==> src/rtl/cim_col_accum.sv <==
// Column-side shift-add accumulator for the CIM macro: sums per-beat column partial
// sums across row groups and bit planes (MSB first). Optional `SIGNED_INPUT_EN subtracts the MSB plane.
//
// state | meaning
// IDLE  | waiting for start, no beats accepted
// ACCUM | accepting psum beats, shift-adding per column
// DONE  | MAC complete, waiting for the output buffer to free up
module cim_col_accum #(
  parameter int NUM_COLS   = 16,
  parameter int PSUM_WIDTH = 4,
  parameter int NUM_GROUPS = 12,
  parameter int SEL_WIDTH  = 4,
  parameter int INPUT_BITS = 4,
  parameter int ACC_WIDTH  = 16
) (
  input  logic                             clk,
  input  logic                             rst,
  input  logic                             start,
  input  logic                             mac_on_pong_row,
  input  logic [SEL_WIDTH-1:0]             sel,
  input  logic                             psum_valid,
  output logic                             psum_ready,
  input  logic [NUM_COLS*PSUM_WIDTH-1:0]   psum,
  output logic                             busy,
  output logic                             out_valid,
  input  logic                             out_ready,
  output logic [NUM_COLS*ACC_WIDTH-1:0]    out_data,
  output logic                             out_row,
  output logic                             out_err
);

  localparam int GRP_W = (NUM_GROUPS > 1) ? $clog2(NUM_GROUPS) : 1;
  localparam int BIT_W = (INPUT_BITS > 1) ? $clog2(INPUT_BITS) : 1;
  localparam logic [GRP_W-1:0] GRP_LAST = GRP_W'(NUM_GROUPS - 1);
  localparam logic [BIT_W-1:0] BIT_LAST = BIT_W'(INPUT_BITS - 1);

  typedef enum logic [1:0] {IDLE, ACCUM, DONE} state_t;

  state_t               state;
  logic [ACC_WIDTH-1:0] acc     [NUM_COLS];
  logic [ACC_WIDTH-1:0] acc_nxt [NUM_COLS];
  logic [GRP_W-1:0]     grp_cnt;
  logic [BIT_W-1:0]     bit_cnt;
  logic                 err;
  logic                 cur_row;
  logic                 beat;
  logic                 sel_err;

  assign beat    = psum_valid & psum_ready;
  assign sel_err = (32'(sel) != 32'(grp_cnt));

  // The shift happens on the first group of each plane, so the previous plane gains weight x2.
  always_comb begin
    for (int c = 0; c < NUM_COLS; c++) begin
`ifdef SIGNED_INPUT_EN
      if (bit_cnt == '0)
        acc_nxt[c] = ((grp_cnt == '0) ? (acc[c] << 1) : acc[c])
                     - ACC_WIDTH'(psum[c*PSUM_WIDTH +: PSUM_WIDTH]);
      else
        acc_nxt[c] = ((grp_cnt == '0) ? (acc[c] << 1) : acc[c])
                     + ACC_WIDTH'(psum[c*PSUM_WIDTH +: PSUM_WIDTH]);
`else
      acc_nxt[c] = ((grp_cnt == '0) ? (acc[c] << 1) : acc[c])
                   + ACC_WIDTH'(psum[c*PSUM_WIDTH +: PSUM_WIDTH]);
`endif
    end
  end

  always_ff @(posedge clk or posedge rst) begin
    if (rst) begin
      state      <= IDLE;
      for (int c = 0; c < NUM_COLS; c++) acc[c] <= '0;
      grp_cnt    <= '0;
      bit_cnt    <= '0;
      err        <= 1'b0;
      cur_row    <= 1'b0;
      psum_ready <= 1'b0;
      busy       <= 1'b0;
      out_valid  <= 1'b0;
      out_data   <= '0;
      out_row    <= 1'b0;
      out_err    <= 1'b0;
    end else begin
      if (out_valid && out_ready) out_valid <= 1'b0;

      case (state)
        IDLE: begin
          if (start) begin
            for (int c = 0; c < NUM_COLS; c++) acc[c] <= '0;
            grp_cnt    <= '0;
            bit_cnt    <= '0;
            err        <= 1'b0;
            cur_row    <= mac_on_pong_row;
            psum_ready <= 1'b1;
            busy       <= 1'b1;
            state      <= ACCUM;
          end
        end

        ACCUM: begin
          if (beat) begin
            for (int c = 0; c < NUM_COLS; c++) acc[c] <= acc_nxt[c];
            if (sel_err) err <= 1'b1;
            if (grp_cnt == GRP_LAST) begin
              grp_cnt <= '0;
              if (bit_cnt == BIT_LAST) begin
                bit_cnt    <= '0;
                psum_ready <= 1'b0;
                state      <= DONE;
              end else begin
                bit_cnt <= bit_cnt + 1'b1;
              end
            end else begin
              grp_cnt <= grp_cnt + 1'b1;
            end
          end
        end

        DONE: begin
          // Reload overrides the drain-clear above when a handshake frees the buffer.
          if (!out_valid || out_ready) begin
            for (int c = 0; c < NUM_COLS; c++) out_data[c*ACC_WIDTH +: ACC_WIDTH] <= acc[c];
            out_row   <= cur_row;
            out_err   <= err;
            out_valid <= 1'b1;
            busy      <= 1'b0;
            state     <= IDLE;
          end
        end

        default: state <= IDLE;
      endcase
    end
  end

endmodule

==> config.mk <==
export PLATFORM = ihp-sg13g2
export DESIGN_NAME = cim_col_accum
export DESIGN_NICKNAME = d
export VERILOG_FILES = /design/src/rtl/cim_col_accum.sv
export SDC_FILE = /design/constraint.sdc
export NUM_CORES = 1
export LEC_CHECK = 0
export ABC_AREA = 1
export BUFFER_PORTS_ARGS = -buffer_cell sg13g2_buf_2
export CAP_MARGIN = 30
export CORE_UTILIZATION = 51
export CTS_BUF_LIST = sg13g2_buf_16
export DETAILED_ROUTE_END_ITERATION = 6
export PLACE_DENSITY = 0.73
export RECOVER_POWER = 50
export SYNTH_ARGS = -nofsm -noshare
export SYNTH_HDL_FRONTEND = slang
export SYNTH_SLANG_ARGS = --single-unit
export TNS_END_PERCENT = 30
==> constraint.sdc <==
create_clock -name clk -period 20.3 [get_ports clk]
set_clock_uncertainty 0.15 [all_clocks]
set_input_delay 2.03 -clock clk [delete_from_list [all_inputs] [get_ports clk]]
set_output_delay 2.03 -clock clk [all_outputs]
set_load 0.005 [all_outputs]
== Word level (Yosys, flattened, before mapping) ==
Cells that the tools add are included.

* Register bits: 527
* Output and inout port bits: 261
* Logic and storage cells: 120

* Add/sub/neg operators: 18
* Equal/unequal tests: 11
* Muxes and demuxes: 48
* Bitwise logic cells: 1
* Reductions and logical operators: 15

{| class="wikitable"
|+ Operators by type and width
! kind !! number
|-
| 256-bit two-way mux || 2
|-
| 256-bit case mux with 2 select lines || 1
|-
| 16-bit by 4-bit adder with 16-bit output || 16
|-
| 16-bit two-way mux || 16
|-
| 2-bit two-way mux || 9
|-
| 4-bit two-way mux || 3
|-
| 2-bit inequality test, second input constant || 6
|-
| 1-bit two-way mux || 11
|-
| 5-bit AND reduction || 2
|-
| 4-bit case mux with 2 select lines || 1
|-
| 4-bit AND reduction || 2
|-
| 1-bit case mux with 2 select lines || 3
|-
| 2-bit case mux with 3 select lines || 1
|-
| 3-bit AND reduction || 2
|-
| 4-bit by 1-bit adder with 4-bit output, second input constant || 1
|-
| 2-bit == test, second input constant || 2
|-
| 4-bit == test, second input constant || 1
|-
| 4-bit zero test || 1
|-
| 4-bit inequality test || 1
|-
| 2-bit case mux with 2 select lines || 1
|-
| 2-bit AND reduction || 2
|-
| 2-bit nonzero test || 2
|-
| 2-bit by 1-bit adder with 2-bit output, second input constant || 1
|-
| 2-bit by 1-bit == test with 1-bit output, second input constant || 1
|-
| other kinds (5) || 5
|}

== Depth between registers and ports, before layout ==
Gate-level depths: netlist (run 1).

* Depth in word-level cells: 5
* Gate-level depth with buffers: 24

== Worst setup path after synthesis (run 1) ==
OpenSTA, ideal clock, no wires.

* Path type: input-to-reg
* Start: input psum[44]
* End: register acc[78] in the netlist's numbering
* Library setup time: 0.128 ns
* Arrival: 3.337 ns
* Setup slack: 16.685 ns
* Cell stages on the path: 18
* Cells stage by stage: inv_1 -> nor3_2 -> a21oi_1 -> nand2_1 -> nand3_1 -> nand2_1 -> nand2_1 -> inv_2 -> nand3_1 -> buf_2 -> nor3_2 -> nand4_1 -> buf_2 -> nor3_2 -> inv_1 -> nand2_1 -> nand3_1 -> o21ai_1

* Longest elaborated chain between the ends: 3

{| class="wikitable"
|+ Ends and longest elaborated chain
! what !! RTL line !! RTL
|-
| start, declared || 23 || <nowiki>input logic [NUM_COLS*PSUM_WIDTH-1:0] psum,</nowiki>
|-
| 16-bit by 4-bit adder with 16-bit output || 64 || <nowiki>+ ACC_WIDTH'(psum[c*PSUM_WIDTH +: PSUM_WIDTH]);</nowiki>
|-
| 256-bit two-way mux || 101 || <nowiki>if (beat) begin</nowiki>
|-
| 256-bit case mux with 2 select lines || 86 || <nowiki>case (state)</nowiki>
|-
| end, declared || 40 || <nowiki>logic [ACC_WIDTH-1:0] acc [NUM_COLS];</nowiki>
|}

Every way passes these cells. The select of a mux whose other input is x is not followed.
A chain may end at the register's enable or synchronous reset.

== Final worst setup path (run 1) ==
* Start: input psum_valid
* End: register acc[250] in the netlist's numbering

* Longest elaborated chain between the ends: 3

{| class="wikitable"
|+ Ends and longest elaborated chain
! what !! RTL line !! RTL
|-
| start, declared || 21 || <nowiki>input logic psum_valid,</nowiki>
|-
| 1-bit AND || 49 || <nowiki>assign beat = psum_valid & psum_ready;</nowiki>
|-
| 2-bit inequality test (no source line) || -- ||
|-
| 3-bit AND reduction (no source line) || -- ||
|}

Every way passes these cells.

==> flow_summary.ini, run 1 <==
[setup_path]
crit_slowest_cell = nor3_1
r2r_cells = 21
required_ns = 20.36
critPathCaptureType = flop
r2r-end = acc[111]
worstSetupStartpointType = input pin
crit_type = input pin to flop
cp_common_cell = buf_1
ff2ff_setup_slack_ns = 16.74
path_cells = buf_2 -> nand2_1 -> o21ai_1 -> nand3b_1 -> nor3_1 -> nor2_1 -> inv_1 -> buf_1 -> buf_1 -> buf_1 -> buf_1 -> buf_1 -> buf_1 -> o21ai_1
cpPeakStageDelay_ns = 0.43
r2r-start = grp_cnt[0]
cp.arrival_ns = 4.47
cp_max_fo = 8

[grt]
grt_pass1_wl_um = 156000
grt-ovfl-total = 0
grt_max_degree = 17
first_global_vias = 23600
track_usage_pct = 10.6
antenna_found_initial = 1

[floorplan]
core_um2 = 98800
die_w_um = 350
die-area_um2 = 123000
start_util_pct = 51.3
fp-row-count = 83
die_height_um = 350
boundaryPins = 335
num_tap_cells = 0

[placed_design]
hpwl_um = 78900
dpl_worst_slack_ns = 15.57
io_buffers = 334
gp_congestion = 0.532

[synthesis]
yosys.area.top_type = dfrbpq_1
syn_area_per_cell_um2 = 14.4
seq_area_frac_synth_pct = 51.0
synth_area_um2 = 50700
yosys-top-cells-area = dfrbpq_1, o21ai_1, nand2_1
syn_inst = 3514
syn_nets = 3588
yosysTopAreaCellShare_pct = 51.0
synth.distinct_cells = 29
ys_ff_latch = 527
yosysWarnings = 1

[detailed_routing]
firstDrtPassIters = 5
wl_metal2_um = 52700
drt-initial-drc-count = 1195
dr_wl_metal4_um = 2800
vias = 24000
maxUsedRoutingLayer = Metal4
avgRoutedWirePerCell_um = 24.8
ant_nets = 0
vias_per_cell = 5.91
wl_metal3_um = 45200
routed_wl_um = 101000
drc = 0

[sta]
whs_ns = 0.132
slew-limit-headroom_pct = 79.5
drv_fanout = 1
layout_setup_ws_ns = 15.89
tightestPinTransition_ns = 0.513
min_period_ns = 4.41
maxSlewViolCount = 0
setup_viol = 0
rsz0062_at_grt = false
fmax_mhz = 227
tns_ns = 0
finalHoldViolCount = 0
period_share_pct = 21.7

[cells_and_area]
final_common_cell = nand2_1
final_core_util_pct = 58.3
areaGrowthSynthToFinish_pct = 13.7
num-nets-final = 4116
diodes = 0
final_cell_mix = nand2_1, o21ai_1, buf_1
drive_gt1_share_pct = 6.86

[hold_path]
hold_depth = 2
whs_endpoint = out_data[156]
hold_start = out_data[156]
min_path_type = flop to flop

[clock_tree]
insertion_delay_ns = 0.34
htree_levels = 4
cts_made_buffers = 83
ctsHoldBuffers = 0
postCtsSetupBuffers = 0
cts_tree = built
clock-sinks = 527
clock_path_buffers = 3
root_buffer = buf_16
clk_pin_slew_ns = 0.02
ctsResizeCount = 0

[pwr]
ir_worst_vdd_uv = 1310
power_leakage_nw = 2900
power_density_nw_per_um2 = 78.9

[job]
max_cap_viol_count = 0

[outcome]
violations = max-fanout violations
status = complete, but fails checks
## flip-flops by register name, summed over array words and instances, names as in the netlist
register,flops
grp_cnt,4
bit_cnt,2
err,1
cur_row,1
out_row,1
out_valid,1
out_err,1
out_data,256
acc,256
busy,1
state,2
psum_ready,1
## layer usage
metal	GRT usage [%]	vias up
Metal1	-	12800
Metal2	25.7	10700
Metal3	17.2	431
Metal4	0.0343	0
Metal5	0	-
## where the power goes
group | switching [mW] | internal [mW]
clock | 0.327 | 0.693
combinational | 1.01 | 0.483
sequential | 0.119 | 1.91
## cells in the mapped netlist (all sizes together)
master	n
o21ai	785
nor2	96
xnor2	12
a21oi	112
inv	513
nand2b	50
dfrbpq	527
mux2	2
a21o	4
or2	1
nor3	54
xor2	4
nand2	822
nand3b	29
nor2b	19
buf	224
nand4	38
nand3	222
## how the worst max path moves through the flow
stage	start	to	slack (ns)	cells after the start
6_report	psum_valid	acc[250]	15.89	14
4_1_cts	psum_valid	acc[250]	15.95	14
3_3_place_gp	psum_valid	acc[254]	15.63	14
2_1_floorplan	rst	acc[0]	9.06	1
5_1_grt	psum_valid	acc[250]	15.63	14
3_5_place_dp	psum_valid	acc[250]	15.57	14
## area by class of cell
| type | instances | area, um2 |
|---|---|---|
| Fill cell | 5353 | 41200 |
| Sequential cell | 527 | 25800 |
| Multi-Input combinational cell | 2250 | 19600 |
| Timing Repair Buffer | 667 | 4970 |
| Clock buffer | 97 | 4400 |
| Inverter | 513 | 2810 |
| Clock inverter | 1 | 5.44 |
## critical path, delay by kind of cell
family | cells | cell delay (ns)
buffers and inverters | 8 | 1.41
and+or+nand+nor | 4 | 0.79
AOI/OAI and AO/OA | 2 | 0.22
## through the flow
stage               power, mW  cells  area, um2
floorplan                3.19   3514      50700
global placement         3.52   3957      53700
detailed placement       3.56   3957      53700
CTS                      4.59   4055      58100
global route             4.82   4055      57600
finish                   4.54   4055      57600
## cells by family after synthesis
kind of cell / count (synthesis) / share of synthesized area [%]
AOI/OAI and AO/OA: 901 / 16.2
muxes: 2 / 0.0716
buffers and inverters: 737 / 10.3
xor gates and xnor gates: 16 / 0.459
DFF: 527 / 51.0
and+or+nand+nor: 1331 / 22.0
Power figures use the tool's default switching activity.
==> run 2: changes to the inputs <==
--- a/config.mk
+++ b/config.mk
@@ -11,7 +11,7 @@
 export CORE_UTILIZATION = 51
 export CTS_BUF_LIST = sg13g2_buf_16
 export DETAILED_ROUTE_END_ITERATION = 6
-export PLACE_DENSITY = 0.73
+export PLACE_DENSITY = 0.76
 export RECOVER_POWER = 50
 export SYNTH_ARGS = -nofsm -noshare
 export SYNTH_HDL_FRONTEND = slang
==> constraint.sdc (replaced) <==
create_clock -name clk -period 3.8 [get_ports clk]
set_clock_uncertainty 0.15 [all_clocks]
set_input_delay 0.38 -clock clk [delete_from_list [all_inputs] [get_ports clk]]
set_output_delay 0.38 -clock clk [all_outputs]
set_load 0.005 [all_outputs]
==> run 2 against run 1 <==
The flow still finishes with violations (max-fanout violations). Global-route usage up 0.27 points. Via count up 2.5%. Die area unchanged. Non-clock buffer count up 15. Sequential power rose to 5.3 times the previous value. Combinational power rose to 5.4 times the previous value. First-iteration DRC count up 7.5%. Total power rose to 5.4 times the previous value. Critical endpoint is now acc[254]. Largest power group unchanged.
==> flow_summary.ini, run 2 (synthesized netlist as in run 1, its figures left out) <==
[hold_path]
hold_depth = 2
min_path_type = input pin to flop

[setup_path]
required_ns = 3.86
r2r_cells = 19
crit_family = simple AND/OR/NAND/NOR gates
cp.arrival_ns = 3.21
cpPeakStageDelay_ns = 0.24
crit_type = flop to flop
critPathCaptureType = flop
cp_num_buf_inv = 5
worstSetupStartpointType = flop
crit_slowest_cell = nand4_1
crit_cells = 19
path_cells = nor2_2 -> nand2_2 -> buf_2 -> buf_1 -> buf_1 -> buf_1 -> o21ai_1 -> nor2_1 -> o21ai_1 -> nand2_1 -> nand2_2 -> nand4_1 -> nor3_2 -> nand4_1 -> nor3_2 -> inv_1 -> nand2_1 -> nand3_1 -> o21ai_1
cp_max_fo = 8

[pwr]
ir_worst_vdd_uv = 15900
power_density_nw_per_um2 = 423
power_leakage_nw = 2900
p_total_mw = 24.4

[detailed_routing]
drc = 0
routed_wl_um = 104000
drt-initial-drc-count = 1285
vias_per_cell = 6.04
ant_nets = 0
avgRoutedWirePerCell_um = 25.5
vias = 24600
firstDrtPassIters = 5

[sta]
period_share_pct = 83.0
drv_fanout = 1
rsz0062_at_grt = false
slew-limit-headroom_pct = 80.9
finalHoldViolCount = 0
maxSlewViolCount = 0
layout_setup_ws_ns = 0.646
setup_viol = 0
min_period_ns = 3.15
tns_ns = 0
fmax_mhz = 317
tightestPinTransition_ns = 0.478

[clock_tree]
clock_path_buffers = 3
cts_made_buffers = 83
postCtsSetupBuffers = 0
clk_pin_slew_ns = 0.02
htree_levels = 4
ctsHoldBuffers = 0
insertion_delay_ns = 0.34
ctsResizeCount = 0
clock-sinks = 527
root_buffer = buf_16
cts_tree = built

[placed_design]
dp.cells = 3972
dpl_worst_slack_ns = 0.739
gp_congestion = 0.532
io_buffers = 334
hpwl_um = 81000

[floorplan]
die_w_um = 350
core_um2 = 98800
start_util_pct = 51.3
boundaryPins = 335
num_tap_cells = 0
die_height_um = 350
fp-row-count = 83
die-area_um2 = 123000

[grt]
grt-ovfl-total = 0
first_global_vias = 24000
grt_max_degree = 17
antenna_found_initial = 1
track_usage_pct = 10.8
grt_pass1_wl_um = 160000

[cells_and_area]
reg_top3 = acc: 256 flops, out_data: 256 flops, grp_cnt: 4 flops
drive_gt1_share_pct = 7.13
final_cell_mix = nand2_1, o21ai_1, buf_1
final_core_util_pct = 58.5
num-nets-final = 4131
finalNonFillerCells = 4070
diodes = 0
final_common_cell = nand2_1
areaGrowthSynthToFinish_pct = 14.0

[outcome]
status = complete, but fails checks
violations = max-fanout violations

[job]
max_cap_viol_count = 0
## run 2: through the flow
stage | area, um2 | hold WS [ns]
after global routing | 57700 | 0.0141
final | 57700 | 0.0912
after detailed placement | 53800 | 0.130
after floorplan | 50700 | 0.117
after global placement | 53800 | 0.127
after CTS | 58200 | 0.0180
## run 2: final timing paths
kind                            startpoint       endpoint  slack [ns]
setup reg to reg                grp_cnt[2]       acc[254]        0.65
hold reg to reg               out_data[95]   out_data[95]        0.13
hold / removal             mac_on_pong_row        cur_row        0.09
min in group asynchronous              rst   out_data[69]        0.40
max in group asynchronous              rst  out_data[221]        1.89
setup / recovery                grp_cnt[2]       acc[254]        0.65
## run 2: metal layers
layer	GRT usage (%)	up-vias	wire length, um
Metal4	0.281	2	3520
Metal1	-	12800	-
Metal2	26.2	11200	53900
Metal5	0	-	0
Metal3	17.6	545	46400
## run 2: worst reg2reg max path, stage by stage (launching register included)
cell,delay (ns)
dfrbpq_1,0.22
nor2_2,0.17
nand2_2,0.23
buf_2,0.22
buf_1,0.17
buf_1,0.15
buf_1,0.15
o21ai_1,0.14
nor2_1,0.07
o21ai_1,0.17
nand2_1,0.10
nand2_2,0.06
nand4_1,0.24
nor3_2,0.16
nand4_1,0.24
nor3_2,0.16
inv_1,0.08
nand2_1,0.04
nand3_1,0.07
o21ai_1,0.04
## run 2: cell type report
| class | count | area, um2 |
|---|---|---|
| Clock buffer | 97 | 4400 |
| Multi-Input combinational cell | 2250 | 19600 |
| Timing Repair Buffer | 682 | 5110 |
| Inverter | 513 | 2810 |
| Clock inverter | 1 | 5.44 |
| Fill cell | 5322 | 41000 |
| Sequential cell | 527 | 25800 |
## run 2: where the power goes
group          switching [mW]  total [mW]  internal, mW
clock                    1.75        5.45          3.70
combinational            5.49        8.11          2.63
sequential              0.637        10.8          10.2
total                    7.87        24.4          16.5
==> run 3: changes to the inputs <==
--- a/config.mk
+++ b/config.mk
@@ -5,13 +5,13 @@
 export SDC_FILE = /design/constraint.sdc
 export NUM_CORES = 1
 export LEC_CHECK = 0
-export ABC_AREA = 1
+export ABC_AREA = 0
 export BUFFER_PORTS_ARGS = -buffer_cell sg13g2_buf_2
 export CAP_MARGIN = 30
 export CORE_UTILIZATION = 51
 export CTS_BUF_LIST = sg13g2_buf_16
 export DETAILED_ROUTE_END_ITERATION = 6
-export PLACE_DENSITY = 0.76
+export PLACE_DENSITY = 0.71
 export RECOVER_POWER = 50
 export SYNTH_ARGS = -nofsm -noshare
 export SYNTH_HDL_FRONTEND = slang
==> constraint.sdc (replaced) <==
create_clock -name clk -period 3.1 [get_ports clk]
set_clock_uncertainty 0.15 [all_clocks]
set_input_delay 0.31 -clock clk [delete_from_list [all_inputs] [get_ports clk]]
set_output_delay 0.31 -clock clk [all_outputs]
set_load 0.005 [all_outputs]
==> run 3 against run 2 <==
The run still ends with max-fanout violations unresolved. Register-to-register slack lost 0.23 ns. Utilization decreased by 2.5 points. Total power is 31% lower. Global-route usage is 1.2 points higher. Non-clock buffer count rose by 166.
==> flow_summary.ini, run 3 <==
[outcome]
status = complete, but fails checks
violations = max-fanout violations

[cells_and_area]
fill_cells = 6580
multi_input_area_um2 = 29100
diodes = 0
reg_top3 = acc: 256 flops, out_data: 256 flops, grp_cnt: 4 flops
finalNonFillerCells = 4367
final_core_util_pct = 55.9
num-nets-final = 4428
final_cell_mix = buf_1, dfrbpq_1, o21ai_1
areaGrowthSynthToFinish_pct = 8.50
drive_gt1_share_pct = 5.95
final-seq-area_um2 = 25800
final_common_cell = buf_1

[sta]
period_share_pct = 86.6
tns_ns = 0
maxSlewViolCount = 0
setup_viol = 0
slew-limit-headroom_pct = 70.6
whs_ns = 0.0862
drv_fanout = 1
min_period_ns = 2.68
rsz0062_at_grt = false
tightestPinTransition_ns = 0.737
fmax_mhz = 373
finalHoldViolCount = 0

[hold_path]
whs_endpoint = acc[16]
min_path_type = input pin to flop
hold_depth = 4
hold_start = psum[56]

[grt]
first_global_vias = 29300
track_usage_pct = 12.0
grt_max_degree = 17
grt_pass1_wl_um = 212000
grt-ovfl-total = 0
antenna_found_initial = 0

[setup_path]
critPathCaptureType = flop
r2r-start = grp_cnt[0]
cp_max_fo = 7
cp.arrival_ns = 2.73
ff2ff_setup_slack_ns = 0.42
r2r-end = acc[108]
worstSetupStartpointType = flop
required_ns = 3.15
r2r_cells = 9
crit_type = flop to flop

[synthesis]
synth_area_um2 = 61500
muxShareOfSynthArea_pct = 8.59
yosys.area.top_type = dfrbpq_1
synth.distinct_cells = 38
synth_commonest_cells = dfrbpq_1, buf_1, o21ai_1
ys_ff_latch = 527
synth_compound_area_share_pct = 17.8
synth_top_flop_cell = dfrbpq_1
yosys-top-cells-area = dfrbpq_1, mux2_1, o21ai_1
synth-simple-area-share_pct = 17.6
syn_inst = 4038
seq_area_frac_synth_pct = 42.0
synth-xor-area-share_pct = 3.23
synth.most_common_cell = dfrbpq_1
syn_nets = 4112
synth_comb_area_leader = compound AO/OA/AOI/OAI gates
syn_area_per_cell_um2 = 15.2
yosysTopAreaCellShare_pct = 42.0
yosysWarnings = 1

[floorplan]
boundaryPins = 335
core_um2 = 119000
die-area_um2 = 146000
die_w_um = 382
fp-row-count = 91
die_height_um = 382
num_tap_cells = 0
start_util_pct = 51.5

[placed_design]
io_buffers = 334
dp.cells = 4267
hpwl_um = 107000
gp_congestion = 0.545

[clock_tree]
cts_made_buffers = 83
insertion_delay_ns = 0.34
postCtsSetupBuffers = 0
htree_levels = 4
clock_path_buffers = 3
root_buffer = buf_16
clk_pin_slew_ns = 0.03
cts_tree = built
clock-sinks = 527

[detailed_routing]
vias_per_cell = 6.88
ant_nets = 0
drc = 0
drt-initial-drc-count = 2055
avgRoutedWirePerCell_um = 31.9
vias = 30000
firstDrtPassIters = 5
routed_wl_um = 139000

[pwr]
ir_worst_vdd_uv = 11300
power_leakage_nw = 3670
power_density_nw_per_um2 = 251
p_total_mw = 16.7

[job]
max_cap_viol_count = 0
-- run 3: critical path: stages (launching register included) --
cell and delay, ns:
dfrbpq_1 0.25, or4_1 0.32, buf_1 0.24, buf_2 0.18, a21oi_1 0.13, o21ai_1 0.32, nand4_1 0.45, nor2b_2 0.19
mux2_1 0.20, a221oi_1 0.11
-- run 3: layout make-up --
cell class,count,area share [%]
Clock buffer,97,6.59
Sequential cell,527,38.7
Inverter,191,1.56
Timing Repair Buffer,848,9.66
Multi-Input combinational cell,2703,43.5
Clock inverter,1,0.00815
-- run 3: per-stage QoR --
stage | worst slack, ns | instance area [um2]
floorplan | 0.173 | 61500
global placement | 0.467 | 62800
detailed placement | 0.385 | 62800
CTS | 0.364 | 67200
global route | 0.174 | 66800
finish | 0.416 | 66800
-- run 3: worst max-delay path by stage --
stage	end	from	cells after the start
after CTS	acc[108]	grp_cnt[0]	9
after global placement	acc[108]	grp_cnt[0]	9
after floorplan	acc[0]	rst	1
final	acc[108]	grp_cnt[0]	9
after detailed placement	acc[108]	grp_cnt[0]	9
after global routing	acc[108]	grp_cnt[2]	9
-- run 3: power breakdown --
group | switching (mW) | internal, mW
clock | 2.21 | 4.54
sequential | 0.0613 | 9.13
combinational | 0.502 | 0.278
-- run 3: cells by family (layout without fill, tap and decap cells) --
kind of cell           count (synthesis)  after routing
AND/OR/NAND/NOR                     1204           1204
multiplexers                         291            291
AO/OA/AOI/OAI                       1071           1071
XOR/XNOR                             137            137
buffers and inverters                808           1137
flip-flops                           527            527
-- run 3: timing repair --
item,4_1_cts,5_1_grt
resized for setup,0,0
hold buffers,2,0
hold endpoints to repair,3,0
-- run 3: metal layers --
layer / global-route usage [%] / routed length [um] / vias to the layer above
Metal5: 0 / 84 / -
Metal4: 0.140 / 5190 / 10
Metal3: 20.2 / 65900 / 890
Metal2: 28.3 / 67900 / 14100
Metal1: - / - / 15000
